===== config.mk =====
export PLATFORM = asap7
export DESIGN_NAME = i2s_serializer
export DESIGN_NICKNAME = d
export VERILOG_FILES = /design/src/rtl/i2s_serializer.sv
export SDC_FILE = /design/constraint.sdc
export NUM_CORES = 1
export LEC_CHECK = 0
export BUFFER_PORTS_ARGS = -buffer_cell BUFx2_ASAP7_75t_R
export CORE_ASPECT_RATIO = 0.75
export CORE_UTILIZATION = 50
export CORNER = BC
export CTS_BUF_LIST = BUFx16f_ASAP7_75t_R
export CTS_CLUSTER_DIAMETER = 25
export CTS_CLUSTER_SIZE = 16
export DETAILED_ROUTE_END_ITERATION = 10
export GPL_ROUTABILITY_DRIVEN = 0
export PLACE_DENSITY = 0.77
export SLEW_MARGIN = 20
export SYNTH_ARGS = -nofsm -noshare
export SYNTH_HDL_FRONTEND = slang
export SYNTH_SLANG_ARGS = --single-unit

===== constraint.sdc =====
# times in ps, capacitances in fF
create_clock -name clock -period 200 [get_ports clock]
set_input_delay 40 -clock clock [delete_from_list [all_inputs] [get_ports clock]]
set_output_delay 40 -clock clock [all_outputs]
set_load 1 [all_outputs]

===== src/rtl/i2s_serializer.sv =====
// Philips I2S transmitter: mono PCM word duplicated to left/right, MSB first, lrclk leads MSB by one bclk.
// Latency: a word latched on frame start reaches sdata in the same tick; first ack 2*BCLK_DIV clocks after reset.
// Backpressure: none; upstream holds sample across the ack cycle, a missed update repeats the previous word.
module i2s_serializer #(
  parameter int SAMPLE_WIDTH = 16,
  parameter int BCLK_DIV     = 2
) (
  input  logic                    clock,
  input  logic                    reset,
  input  logic                    enable,
  input  logic [SAMPLE_WIDTH-1:0] sample,
  output logic                    sample_ack,
  output logic                    bclk,
  output logic                    lrclk,
  output logic                    sdata
);

  localparam int FRAME_BITS = 2 * SAMPLE_WIDTH;
  localparam int DIV_W      = (BCLK_DIV > 1) ? $clog2(BCLK_DIV) : 1;
  localparam int BIT_W      = $clog2(FRAME_BITS);

  localparam logic [DIV_W-1:0] DIV_LAST = DIV_W'(BCLK_DIV - 1);
  localparam logic [BIT_W-1:0] BIT_LAST = BIT_W'(FRAME_BITS - 1);
  localparam logic [BIT_W-1:0] LR_FIRST = BIT_W'(SAMPLE_WIDTH - 1);

  logic [DIV_W-1:0]        div_cnt_q, div_cnt_d;
  logic [BIT_W-1:0]        bit_cnt_q, bit_cnt_d;
  logic [FRAME_BITS-1:0]   shift_q, shift_d;
  logic                    bclk_q, bclk_d;
  logic                    lrclk_q, lrclk_d;
  logic                    sdata_q, sdata_d;
  logic                    ack_q, ack_d;

  logic                    div_wrap;
  logic                    fall_tick;
  logic                    frame_start;
  logic [BIT_W-1:0]        bit_next;
  logic [SAMPLE_WIDTH-1:0] load_word;

  // Divider, bit counter and serializer next-state; lrclk/sdata only move on bclk falling ticks.
  always_comb begin
    div_wrap    = (div_cnt_q == DIV_LAST);
    fall_tick   = div_wrap && bclk_q;
    frame_start = fall_tick && (bit_cnt_q == BIT_LAST);
    bit_next    = (bit_cnt_q == BIT_LAST) ? '0 : bit_cnt_q + 1'b1;
    load_word   = enable ? sample : '0;

    div_cnt_d = div_wrap ? '0 : div_cnt_q + 1'b1;
    bclk_d    = div_wrap ? ~bclk_q : bclk_q;
    bit_cnt_d = bit_cnt_q;
    shift_d   = shift_q;
    lrclk_d   = lrclk_q;
    sdata_d   = sdata_q;
    ack_d     = 1'b0;

    if (fall_tick) begin
      bit_cnt_d = bit_next;
      // Right channel select spans the left LSB through the bit before the right LSB.
      lrclk_d   = (bit_next >= LR_FIRST) && (bit_next != BIT_LAST);
      if (frame_start) begin
        // Both channel copies are loaded at once; the MSB goes straight to sdata.
        sdata_d = load_word[SAMPLE_WIDTH-1];
        shift_d = {load_word[SAMPLE_WIDTH-2:0], load_word, 1'b0};
        ack_d   = 1'b1;
      end else begin
        sdata_d = shift_q[FRAME_BITS-1];
        shift_d = {shift_q[FRAME_BITS-2:0], 1'b0};
      end
    end
  end

  // State registers; reset parks the counter at the last bit so the first tick starts a frame.
  always_ff @(posedge clock or negedge reset) begin
    if (!reset) begin
      div_cnt_q <= '0;
      bit_cnt_q <= BIT_LAST;
      shift_q   <= '0;
      bclk_q    <= 1'b0;
      lrclk_q   <= 1'b0;
      sdata_q   <= 1'b0;
      ack_q     <= 1'b0;
    end else begin
      div_cnt_q <= div_cnt_d;
      bit_cnt_q <= bit_cnt_d;
      shift_q   <= shift_d;
      bclk_q    <= bclk_d;
      lrclk_q   <= lrclk_d;
      sdata_q   <= sdata_d;
      ack_q     <= ack_d;
    end
  end

  assign bclk       = bclk_q;
  assign lrclk      = lrclk_q;
  assign sdata      = sdata_q;
  assign sample_ack = ack_q;

endmodule


# --- Word-level counts from Yosys, hierarchy flattened ---
# Cells that the tools add are included.
word_totals:
  out_inout_bits: 4
  inputBits: 19
  wordCells: 23
  regBits: 42
classes:
  n_reduce_logical: 3
  mux: 7
  eq_ne: 2
  n_bitwise: 1
  n_lt_le_gt_ge: 1
  addsub: 2
ops:
  columns: ["operator", "n"]
  rows:
  - ["$mux W32", 1]
  - ["$mux W16", 1]
  - ["$add A5 B1 Y5 const B", 1]
  - ["$eq A5 B5 Y1 const B", 1]
  - ["$ge A5 B4 Y1 const B", 1]
  - ["$mux W5", 1]
  - ["$ne A5 B5 Y1 const B", 1]
  - ["$mux W1", 4]
  - ["$logic_and A1 B1 Y1", 3]
  - ["$add A1 B1 Y1 const B", 1]
  - ["$not A1 Y1", 1]

# --- Logic depth before layout (Yosys ltp) ---
# Gate-level depths: netlist of the first run.
logic_depth:
  word_depth: 4
  depth_mapped: 4
  depth_no_buf: 3

# --- Worst setup path after synthesis of the first run ---
# Ideal clock, no wire load.
synth_path:
  path_type: "reg-to-reg"
  from: "register bclk_q, in the netlist bclk"
  to: "register shift_q[10]"
  arrival_ps: 152.1
  setup_time_ps: 14.8
  required_ps: 185.2
  path_stages_with_launch: 5
  period_less_slack_ps: 166.9
  path_buffers: 1
  slack_ps: 33.1
  path_cell_list: "DFFASRHQNx1 > NOR3x1 > BUFx3 > AND5x1 > AO221x2"
synth_via:
  elab_chain_cells: 3
synth_rtl:
  columns: ["item", "line", "rtl"]
  rows:
  - ["start, declared", "29", "logic bclk_q, bclk_d;"]
  - ["start signal, assigned", "86", "bclk_q <= bclk_d;"]
  - ["$logic_and A1 B1 Y1 *", "43", "fall_tick = div_wrap && bclk_q;"]
  - ["$logic_and A1 B1 Y1", "44", "frame_start = fall_tick && (bit_cnt_q == BIT_LAST);"]
  - ["$mux W32", "60", "if (frame_start) begin"]
  - ["end signal, assigned", "85", "shift_q <= shift_d;"]
  - ["end, declared", "28", "logic [FRAME_BITS-1:0] shift_q, shift_d;"]
# Mark *: on every way between the ends. The rest lies on a longest branch, timed or not.
# A chain may end at the register's enable or synchronous reset.

# --- Final worst setup path of the first run ---
layout_path:
  from: "register bclk_q, in the netlist bclk"
  to: "register shift_q[19]"
# The elaborated chain is that of the path after synthesis.

==> flow_summary.toml, run 1 <==
[critical_path]
timing_worst_setup_path_type = "reg -> reg"
critPathLaunchType = "register"
arrival_ps = 194
critPathMaxStageDelay_ps = 56
worst_ep_required_time_ps = 216
worst_path_cell_with_the_longest_stage_delay = "DFFASRHQNx1"
critPathTopFamily = "simple AND/OR/NAND/NOR gates"
worstPathCellList = "NOR3x1 -> AND5x1 -> AO221x2"
r2r.worst_path.cells = 3
crit_path_max_fo = 18
worst-path-buf-inv = 0
worstSetupEndpointType = "register"
cp.depth = 3

[drt]
highest_layer = "M5"
drc = 0
final_antenna_net_count = 0
drt_pre_antenna_iters = 4
drt-vias-per-instance = 6.93
m3_length_um = 226
detail_route.wirelength.m2_um = 170
m4_wirelength_um = 63
detailedRoute.firstIterationViolations = 145
route.vias.total = 1815
route.detailed.wl_per_inst_um = 1.85
totalWireLength_um = 484

[clock_tree]
clock_tree.htree_level_count = 2
tritoncts = "done"
cts-buffers-inserted = 5
cts-root-to-sink-buffers = 2
cts-root-buf = "BUFx16f"
clk-insertion-delay-late_ps = 31
postCtsHoldBufs = 0
cts_resized = 0
sink_count = 41
cts.reportedPaths.clkPinSlew_ps = 8
cts.repair_timing.setup_buffer_count = 0

[layout]
layout.core_utilization_pct = 62.3
layout.cells.most_common_list = "DFFASRHQNx1 (41), TIEHIx1 (41), INVx1 (37)"
syn_to_final_growth_pct = 20.2
final-instance-count-excl-fill = 262
final_layout_size_suffix_gt1_share_pct = 32.4
antenna_cells_inserted = 0
num-nets-final = 235
fill_cells = 255

[synth]
post_synth_fa_ha_maj_area_fraction_pct = 0
xor_and_xnor_fraction_of_the_mapped_netlist_area_pct = 3.50
yosys.area_share.simple_pct = 10.9
synthesis.instances = 156
synth_area_sq_um = 27.5
synthDistinctLibCells = 21
yosysWarningCount = 1
synth.area.top_cells = "DFFASRHQNx1 (57%), AO221x2 (18%), AND5x1 (6.8%)"
synth_sequential_area_ratio_pct = 56.6
synth_comb_area_leader = "compound AO/OA/AOI/OAI gates"
ys_ff_latch = 41
fraction_of_the_mapped_netlist_area_in_compound_gates_pct = 19.4
yosys.area.top_type_share_pct = 56.6
dominant_cell_type_by_area_after_synthesis = "DFFASRHQNx1"
avgSynthCellArea_sq_um = 0.176

[place]
place.detailed.hpwl_um = 338
post-place-ws_ps = 25.4
io_buffers = 22
placedCellCount = 255

[global_route]
grt.total_usage_pct = 7.25
first_global_vias = 1661
grt_overflow_total = 0
grt_first_pass_wirelength_um = 792
pin_count_of_the_biggest_net_entering_global_routing = 32

[floorplan]
starting_density_of_the_core_pct = 51.8
design.die.area_sq_um = 88.9
core_region_area_sq_um = 53.0
pin_count = 23
std_cell_rows = 23
fp.dieW_um = 10.6
die_height_um = 8.42

[sta]
hold_violations = 0
pnr_worst_setup_slack_ps = 22.2
finalSetupViolCount = 0
final.min_clock_period_ps = 178
clock.fmax_ghz = 5.62
unrepaired_setup_endpoints_after_global_routing = "false"
timing.max_slew.rel_slack_pct = 70.3
tns_ps = 0
final_setup_skew_ps = 2.12
slew_viol_final = 0
tightest_slew_ps = 95.0
min_period_over_period_pct = 88.9

[pwr]
finalPower_w = 0.000548
pwr_density_cell_mw_per_mm2 = 16600
vdd.ir_drop.worst_uv = 9170
static_leakage_nw = 14.5

[flow_run]
number_of_maximum_capacitance_violations = 0

[status]
status = "complete, no violations"

[worst_hold_path]
min_path_type = "in -> async"
-- kinds of logic (layout without fill, tap and decap cells) --
logic type,after synthesis,after routing
buffers and inverters,47,67
AO/OA/AOI/OAI,35,35
flip-flops,41,41
XOR/XNOR,6,6
AND/OR/NAND/NOR,26,26
other,1,41
-- synthesized netlist by cell type --
cell / n
AO21x1: 3
AND2x4: 1
OR5x1: 1
XNOR2x2: 3
XOR2x2: 3
TIEHIx1: 1
AO221x2: 30
INVx1: 36
AND2x2: 1
OR2x2: 1
NOR3x1: 2
BUFx6f: 3
OR4x1: 1
AO221x1: 1
DFFASRHQNx1: 41
OR3x1: 1
BUFx2: 7
AND5x1: 16
NOR2x1: 2
BUFx3: 1
OA21x2: 1
-- final cells by class --
type	instances	area, sq um	share of cell area (%)
Multi-Input combinational cell	67	9.27	28.1
Clock buffer	5	1.60	4.86
Inverter	36	1.57	4.77
Clock inverter	2	0.102	0.309
Sequential cell	41	15.5	47.1
Tie cell	41	1.79	5.43
Timing Repair Buffer	24	1.78	5.39
Tap cell	46	1.34	4.06
-- power by group --
group | leakage [nW] | internal [W] | switching, W
logic | 8.68 | 0.00000657 | 0.0000167
registers | 4.18 | 0.000176 | 0
clock network | 1.68 | 0.000230 | 0.000119
total | 14.5 | 0.000412 | 0.000136
-- state kept, by name, summed over array words and instances, names as in the netlist --
| signal | cells |
|---|---|
| bit_cnt_q | 5 |
| lrclk | 1 |
| bclk | 1 |
| shift_q | 31 |
| sample_ack | 1 |
| div_cnt_q | 1 |
| sdata | 1 |
-- per-stage QoR --
step           hold slack [ps]  instance area [sq um]
6_report                  20.3                   33.0
5_1_grt                   24.9                   33.0
4_1_cts                   24.4                   33.0
3_5_place_dp              46.2                   31.3
3_3_place_gp              44.0                   31.3
2_1_floorplan             14.2                   29.2
-- layer usage --
metal / up-vias / track usage [%]
M5: 0 / 3.17
M7: - / 0
M1: 650 / -
M2: 996 / 17.1
M6: 0 / 0
M4: 21 / 2.37
M3: 148 / 13.3
-- worst paths after layout --
kind                            startpoint          end  slack, ps
worst max-delay path                  bclk  shift_q[19]         22
worst min-delay path                 reset   shift_q[2]         20
worst max register to register        bclk  shift_q[19]         22
worst min register to register   div_cnt_q    div_cnt_q         43
max in group asynchronous            reset   shift_q[5]        123
min in group clock               sample[0]   shift_q[1]         39
No activity file was read; power rests on OpenSTA's default activity.
==> run 2, diff against run 1 <==
--- a/config.mk
+++ b/config.mk
@@ -6,15 +6,17 @@
 export NUM_CORES = 1
 export LEC_CHECK = 0
 export BUFFER_PORTS_ARGS = -buffer_cell BUFx2_ASAP7_75t_R
+export CELL_PAD_IN_SITES_DETAIL_PLACEMENT = 1
+export CELL_PAD_IN_SITES_GLOBAL_PLACEMENT = 1
 export CORE_ASPECT_RATIO = 0.75
-export CORE_UTILIZATION = 50
+export CORE_UTILIZATION = 48
 export CORNER = BC
 export CTS_BUF_LIST = BUFx16f_ASAP7_75t_R
 export CTS_CLUSTER_DIAMETER = 25
 export CTS_CLUSTER_SIZE = 16
 export DETAILED_ROUTE_END_ITERATION = 10
 export GPL_ROUTABILITY_DRIVEN = 0
-export PLACE_DENSITY = 0.77
+export PLACE_DENSITY = 0.86
 export SLEW_MARGIN = 20
 export SYNTH_ARGS = -nofsm -noshare
 export SYNTH_HDL_FRONTEND = slang
==> run 2 against run 1 <==
  * Global-route usage hardly changed
  * Final cell count is 0.76% higher
  * Wire length is 7.2% higher
  * Cell area is 0.49% higher
==> flow_summary.toml, run 2 (synthesized netlist as in run 1, its figures left out) <==
[status]
status = "complete, no violations"

[clock_tree]
clk-insertion-delay-late_ps = 31
sink_count = 41
cts-root-to-sink-buffers = 2
cts-buffers-inserted = 5
cts_resized = 0
cts.reportedPaths.clkPinSlew_ps = 8
clock_tree.htree_level_count = 2
cts.repair_timing.setup_buffer_count = 0
postCtsHoldBufs = 0
cts-root-buf = "BUFx16f"
tritoncts = "done"

[sta]
final_setup_skew_ps = 1.43
clock.fmax_ghz = 5.64
unrepaired_setup_endpoints_after_global_routing = "false"
tns_ps = 0
finalSetupViolCount = 0
timing.hold.ws_ps = 21.6
hold_violations = 0
timing.max_slew.rel_slack_pct = 66.5
tightest_slew_ps = 107
min_period_over_period_pct = 88.7
final.min_clock_period_ps = 177
slew_viol_final = 0

[floorplan]
std_cell_rows = 23
core_region_area_sq_um = 54.0
starting_density_of_the_core_pct = 50.9
design.die.area_sq_um = 91.8
pin_count = 23
die_height_um = 8.55
fp.dieW_um = 10.7

[drt]
route.vias.total = 1824
detail_route.wirelength.m2_um = 184
m4_wirelength_um = 58
drt-vias-per-instance = 6.91
totalWireLength_um = 519
route.detailed.wl_per_inst_um = 1.97
drt_pre_antenna_iters = 4
detailedRoute.firstIterationViolations = 90
final_antenna_net_count = 0
drc = 0
m3_length_um = 255

[layout]
layout.cells.most_common_list = "DFFASRHQNx1 (41), TIEHIx1 (41), INVx1 (37)"
top_regs = "shift_q: 31 flops, bit_cnt_q: 5 flops"
antenna_cells_inserted = 0
registers.top_by_ff_count = "shift_q"
largest_register_ffs = 31
final-instance-count-excl-fill = 264
finish.instance_area_sq_um = 33.2
num-nets-final = 236
syn_to_final_growth_pct = 20.8
fill_cells = 360
final_layout_size_suffix_gt1_share_pct = 33.0

[pwr]
internal_power_summed_over_all_cells_w = 0.000414
power_frac_clock_pct = 64.2
static_leakage_nw = 14.7
share_comb_of_total_power_pct = 4.2
net-switching-power_w = 0.000141
pwr_density_cell_mw_per_mm2 = 16800
p_sw_share_pct = 25.4
vdd.ir_drop.worst_uv = 8340
portion_of_total_power_attributed_to_sequential_cells_pct = 31.6

[critical_path]
critPathLaunchType = "register"
arrival_ps = 194
r2r.worst_path.cells = 3
timing_worst_setup_path_type = "reg -> reg"
critical_path.reg2reg.startpoint = "bit_cnt_q[1]"
worst_ep_required_time_ps = 217
reg2reg_slack_ps = 23
r2r-end = "shift_q[9]"
worstSetupEndpointType = "register"
crit_path_max_fo = 18

[global_route]
pin_count_of_the_biggest_net_entering_global_routing = 32
first_global_vias = 1749
grt.total_usage_pct = 7.28
grt_overflow_total = 0
grt_first_pass_wirelength_um = 843

[place]
place.detailed.hpwl_um = 366
placedCellCount = 256
io_buffers = 22
placedInstanceArea_sq_um = 31.4

[worst_hold_path]
min_path_type = "in -> async"

[flow_run]
number_of_maximum_capacitance_violations = 0
[run 2: routing by layer]
| layer | up-vias | track usage (%) | part of all wire (%) |
|---|---|---|---|
| M1 | 653 | - | - |
| M2 | 1005 | 17.0 | 35 |
| M3 | 143 | 14.0 | 49 |
| M4 | 23 | 2.16 | 11 |
| M5 | 0 | 2.79 | 4.0 |
| M6 | 0 | 0 | 0 |
| M7 | - | 0 | 0 |
[run 2: metrics by stage]
step	setup slack, ps	total power [W]	util [%]
floorplan	33.1	0.000186	-
global placement	30.3	0.000201	58.1
finish	22.7	0.000556	61.4
global route	19.0	0.000570	61.4
CTS	24.9	0.000558	61.4
detailed placement	27.4	0.000201	58.1
[run 2: worst max-delay path by stage]
| stage | from | end | slack [ps] | cells past startpoint |
|---|---|---|---|---|
| after floorplan | bclk | shift_q[10] | 33 | 4 |
| after global placement | bit_cnt_q[1] | shift_q[17] | 30 | 3 |
| after detailed placement | div_cnt_q | sdata | 27 | 3 |
| after CTS | bit_cnt_q[1] | shift_q[16] | 25 | 3 |
| after global routing | div_cnt_q | shift_q[9] | 19 | 3 |
| final | bit_cnt_q[1] | shift_q[9] | 23 | 3 |
[run 2: area by class of cell]
type	count	area [sq um]	share of cell area, %
sequential	41	15.5	46.9
multi-input combinational	67	9.27	28.0
timing repair buffer	25	1.87	5.63
tie	41	1.79	5.41
clock buffer	5	1.60	4.84
inverter	36	1.57	4.75
tap	46	1.34	4.04
clock inverter	3	0.175	0.527
[run 2: critical path, cell delays in order, from the launching register on]
cell	delay, ps
DFFASRHQNx1	54
NOR3x1	48
AND5x1	38
AO221x2	18
[run 2: power groups by stage]
stage,Combinational (W),Clock (W),Sequential (W)
after global routing,0.0000249,0.000370,0.000175
after global placement,0.0000229,0,0.000178
after CTS,0.0000230,0.000359,0.000175
after floorplan,0.00000797,0,0.000178
final,0.0000233,0.000357,0.000175
after detailed placement,0.0000230,0,0.000178
==> run 3, diff against run 2 <==
--- a/config.mk
+++ b/config.mk
@@ -8,7 +8,7 @@
 export BUFFER_PORTS_ARGS = -buffer_cell BUFx2_ASAP7_75t_R
 export CELL_PAD_IN_SITES_DETAIL_PLACEMENT = 1
 export CELL_PAD_IN_SITES_GLOBAL_PLACEMENT = 1
-export CORE_ASPECT_RATIO = 0.75
+export CORE_ASPECT_RATIO = 1.75
 export CORE_UTILIZATION = 48
 export CORNER = BC
 export CTS_BUF_LIST = BUFx16f_ASAP7_75t_R
==> run 3 against run 2 <==
  * Critical path depth unchanged
  * Final cell count up 10%
  * Via count fell by 2.5%
  * Register-to-register slack hardly changed
  * Power shrank 0.71%
==> flow_summary.toml, run 3 (synthesized netlist as in run 1, its figures left out) <==
[status]
status = "complete, no violations"

[critical_path]
timing_worst_setup_path_type = "reg -> reg"
worst_ep_required_time_ps = 217
crit_path_max_fo = 18
arrival_ps = 195
worstSetupEndpointType = "register"
critPathLaunchType = "register"

[floorplan]
die_height_um = 12.0
starting_density_of_the_core_pct = 49.8
design.die.area_sq_um = 92.7
fp.dieW_um = 7.72
core_region_area_sq_um = 55.1
std_cell_rows = 36
pin_count = 23

[pwr]
vdd.ir_drop.worst_uv = 17200
pwr_density_cell_mw_per_mm2 = 16200
static_leakage_nw = 14.8

[drt]
route.vias.total = 1778
detailedRoute.firstIterationViolations = 83
drc = 0
final_antenna_net_count = 0
m4_wirelength_um = 33
totalWireLength_um = 530
route.detailed.wl_per_inst_um = 1.82
detail_route.wirelength.m2_um = 167
drt_pre_antenna_iters = 4
drt-vias-per-instance = 6.11
m3_length_um = 309

[global_route]
grt.total_usage_pct = 7.47
grt_first_pass_wirelength_um = 873
pin_count_of_the_biggest_net_entering_global_routing = 32
grt_overflow_total = 0
first_global_vias = 1832

[worst_hold_path]
min_path_type = "in -> async"

[clock_tree]
clock_tree.htree_level_count = 2
sink_count = 41
cts_resized = 0
cts.reportedPaths.clkPinSlew_ps = 9
cts-root-to-sink-buffers = 2
cts.repair_timing.setup_buffer_count = 0
cts-root-buf = "BUFx16f"
clk-insertion-delay-late_ps = 32
cts-buffers-inserted = 5
postCtsHoldBufs = 0
tritoncts = "done"

[sta]
final.min_clock_period_ps = 178
clock.fmax_ghz = 5.63
min_period_over_period_pct = 88.8
slew_viol_final = 0
unrepaired_setup_endpoints_after_global_routing = "false"
timing.max_slew.rel_slack_pct = 72.0
finalSetupViolCount = 0
hold_violations = 0
tightest_slew_ps = 89.6
pnr_worst_setup_slack_ps = 22.3
tns_ps = 0
final_setup_skew_ps = 2.37

[layout]
final_layout_size_suffix_gt1_share_pct = 33.3
final-instance-count-excl-fill = 291
fill_cells = 386
multiInputGateArea_sq_um = 9.27
syn_to_final_growth_pct = 23.8
largest_register_ffs = 31
num-nets-final = 237
layout.cells.most_common_list = "DFFASRHQNx1 (41), TIEHIx1 (41), INVx1 (37)"
top_regs = "shift_q: 31 flops, bit_cnt_q: 5 flops"
registers.top_by_ff_count = "shift_q"
antenna_cells_inserted = 0
flip_flop_and_latch_area_sq_um = 15.5

[flow_run]
number_of_maximum_capacitance_violations = 0

[place]
post-place-ws_ps = 29.5
placedCellCount = 283
place.detailed.hpwl_um = 388
io_buffers = 22
## run 3: changes by cell type in the layout (fill, tap and decap cells not counted)
| cell | delta |
|---|---|
| BUFx3 | +1 |
## run 3: where the power goes
part / internal (W) / total (W) / leakage, nW / switching, W
combinational: 0.00000657 / 0.0000237 / 8.94 / 0.0000171
clock: 0.000232 / 0.000353 / 1.73 / 0.000120
sequential: 0.000175 / 0.000175 / 4.18 / 0
total: 0.000414 / 0.000552 / 14.8 / 0.000137
## run 3: worst max-delay path, cell delays in order (launching register included)
cell and delay [ps]:
DFFASRHQNx1 54, NOR3x1 46, AND5x1 39, AO221x2 19
## run 3: area by class of cell
class                   count  area share, %
clock buffers               5           4.71
tie cells                  41           5.27
well taps                  72           6.17
flip-flops and latches     41           45.7
repair buffers             26           5.74
inverters                  36           4.63
multi-input cells          67           27.3
clock inverters             3          0.514
## run 3: through the flow
| stage | cell area [sq um] | total power, W | util [%] | hold WS (ps) |
|---|---|---|---|---|
| 3_5_place_dp | 32.2 | 0.000202 | 58.5 | 46.4 |
| 2_1_floorplan | 29.2 | 0.000186 | - | 14.2 |
| 4_1_cts | 34.0 | 0.000554 | 61.7 | 21.7 |
| 6_report | 34.0 | 0.000552 | 61.7 | 18.7 |
| 5_1_grt | 34.0 | 0.000564 | 61.7 | 18.9 |
| 3_3_place_gp | 32.2 | 0.000201 | 58.5 | 46.1 |
## run 3: final timing paths
check,from,endpoint,slack [ps],depth (start not counted)
max,bit_cnt_q[1],shift_q[31],22,3
min,reset,shift_q[13],19,1
max reg2reg,bit_cnt_q[1],shift_q[31],22,3
min reg2reg,div_cnt_q,div_cnt_q,44,0
max in group asynchronous,reset,shift_q[22],125,2
min in group clock,sample[0],shift_q[1],39,3
## run 3: layer usage
metal	part of all wire [%]	vias to the layer above	global-route usage, %
M4	6.2	24	2.07
M7	0	-	0
M3	58	106	17.4
M1	-	655	-
M5	3.4	0	2.53
M2	32	993	13.9
M6	0	0	0
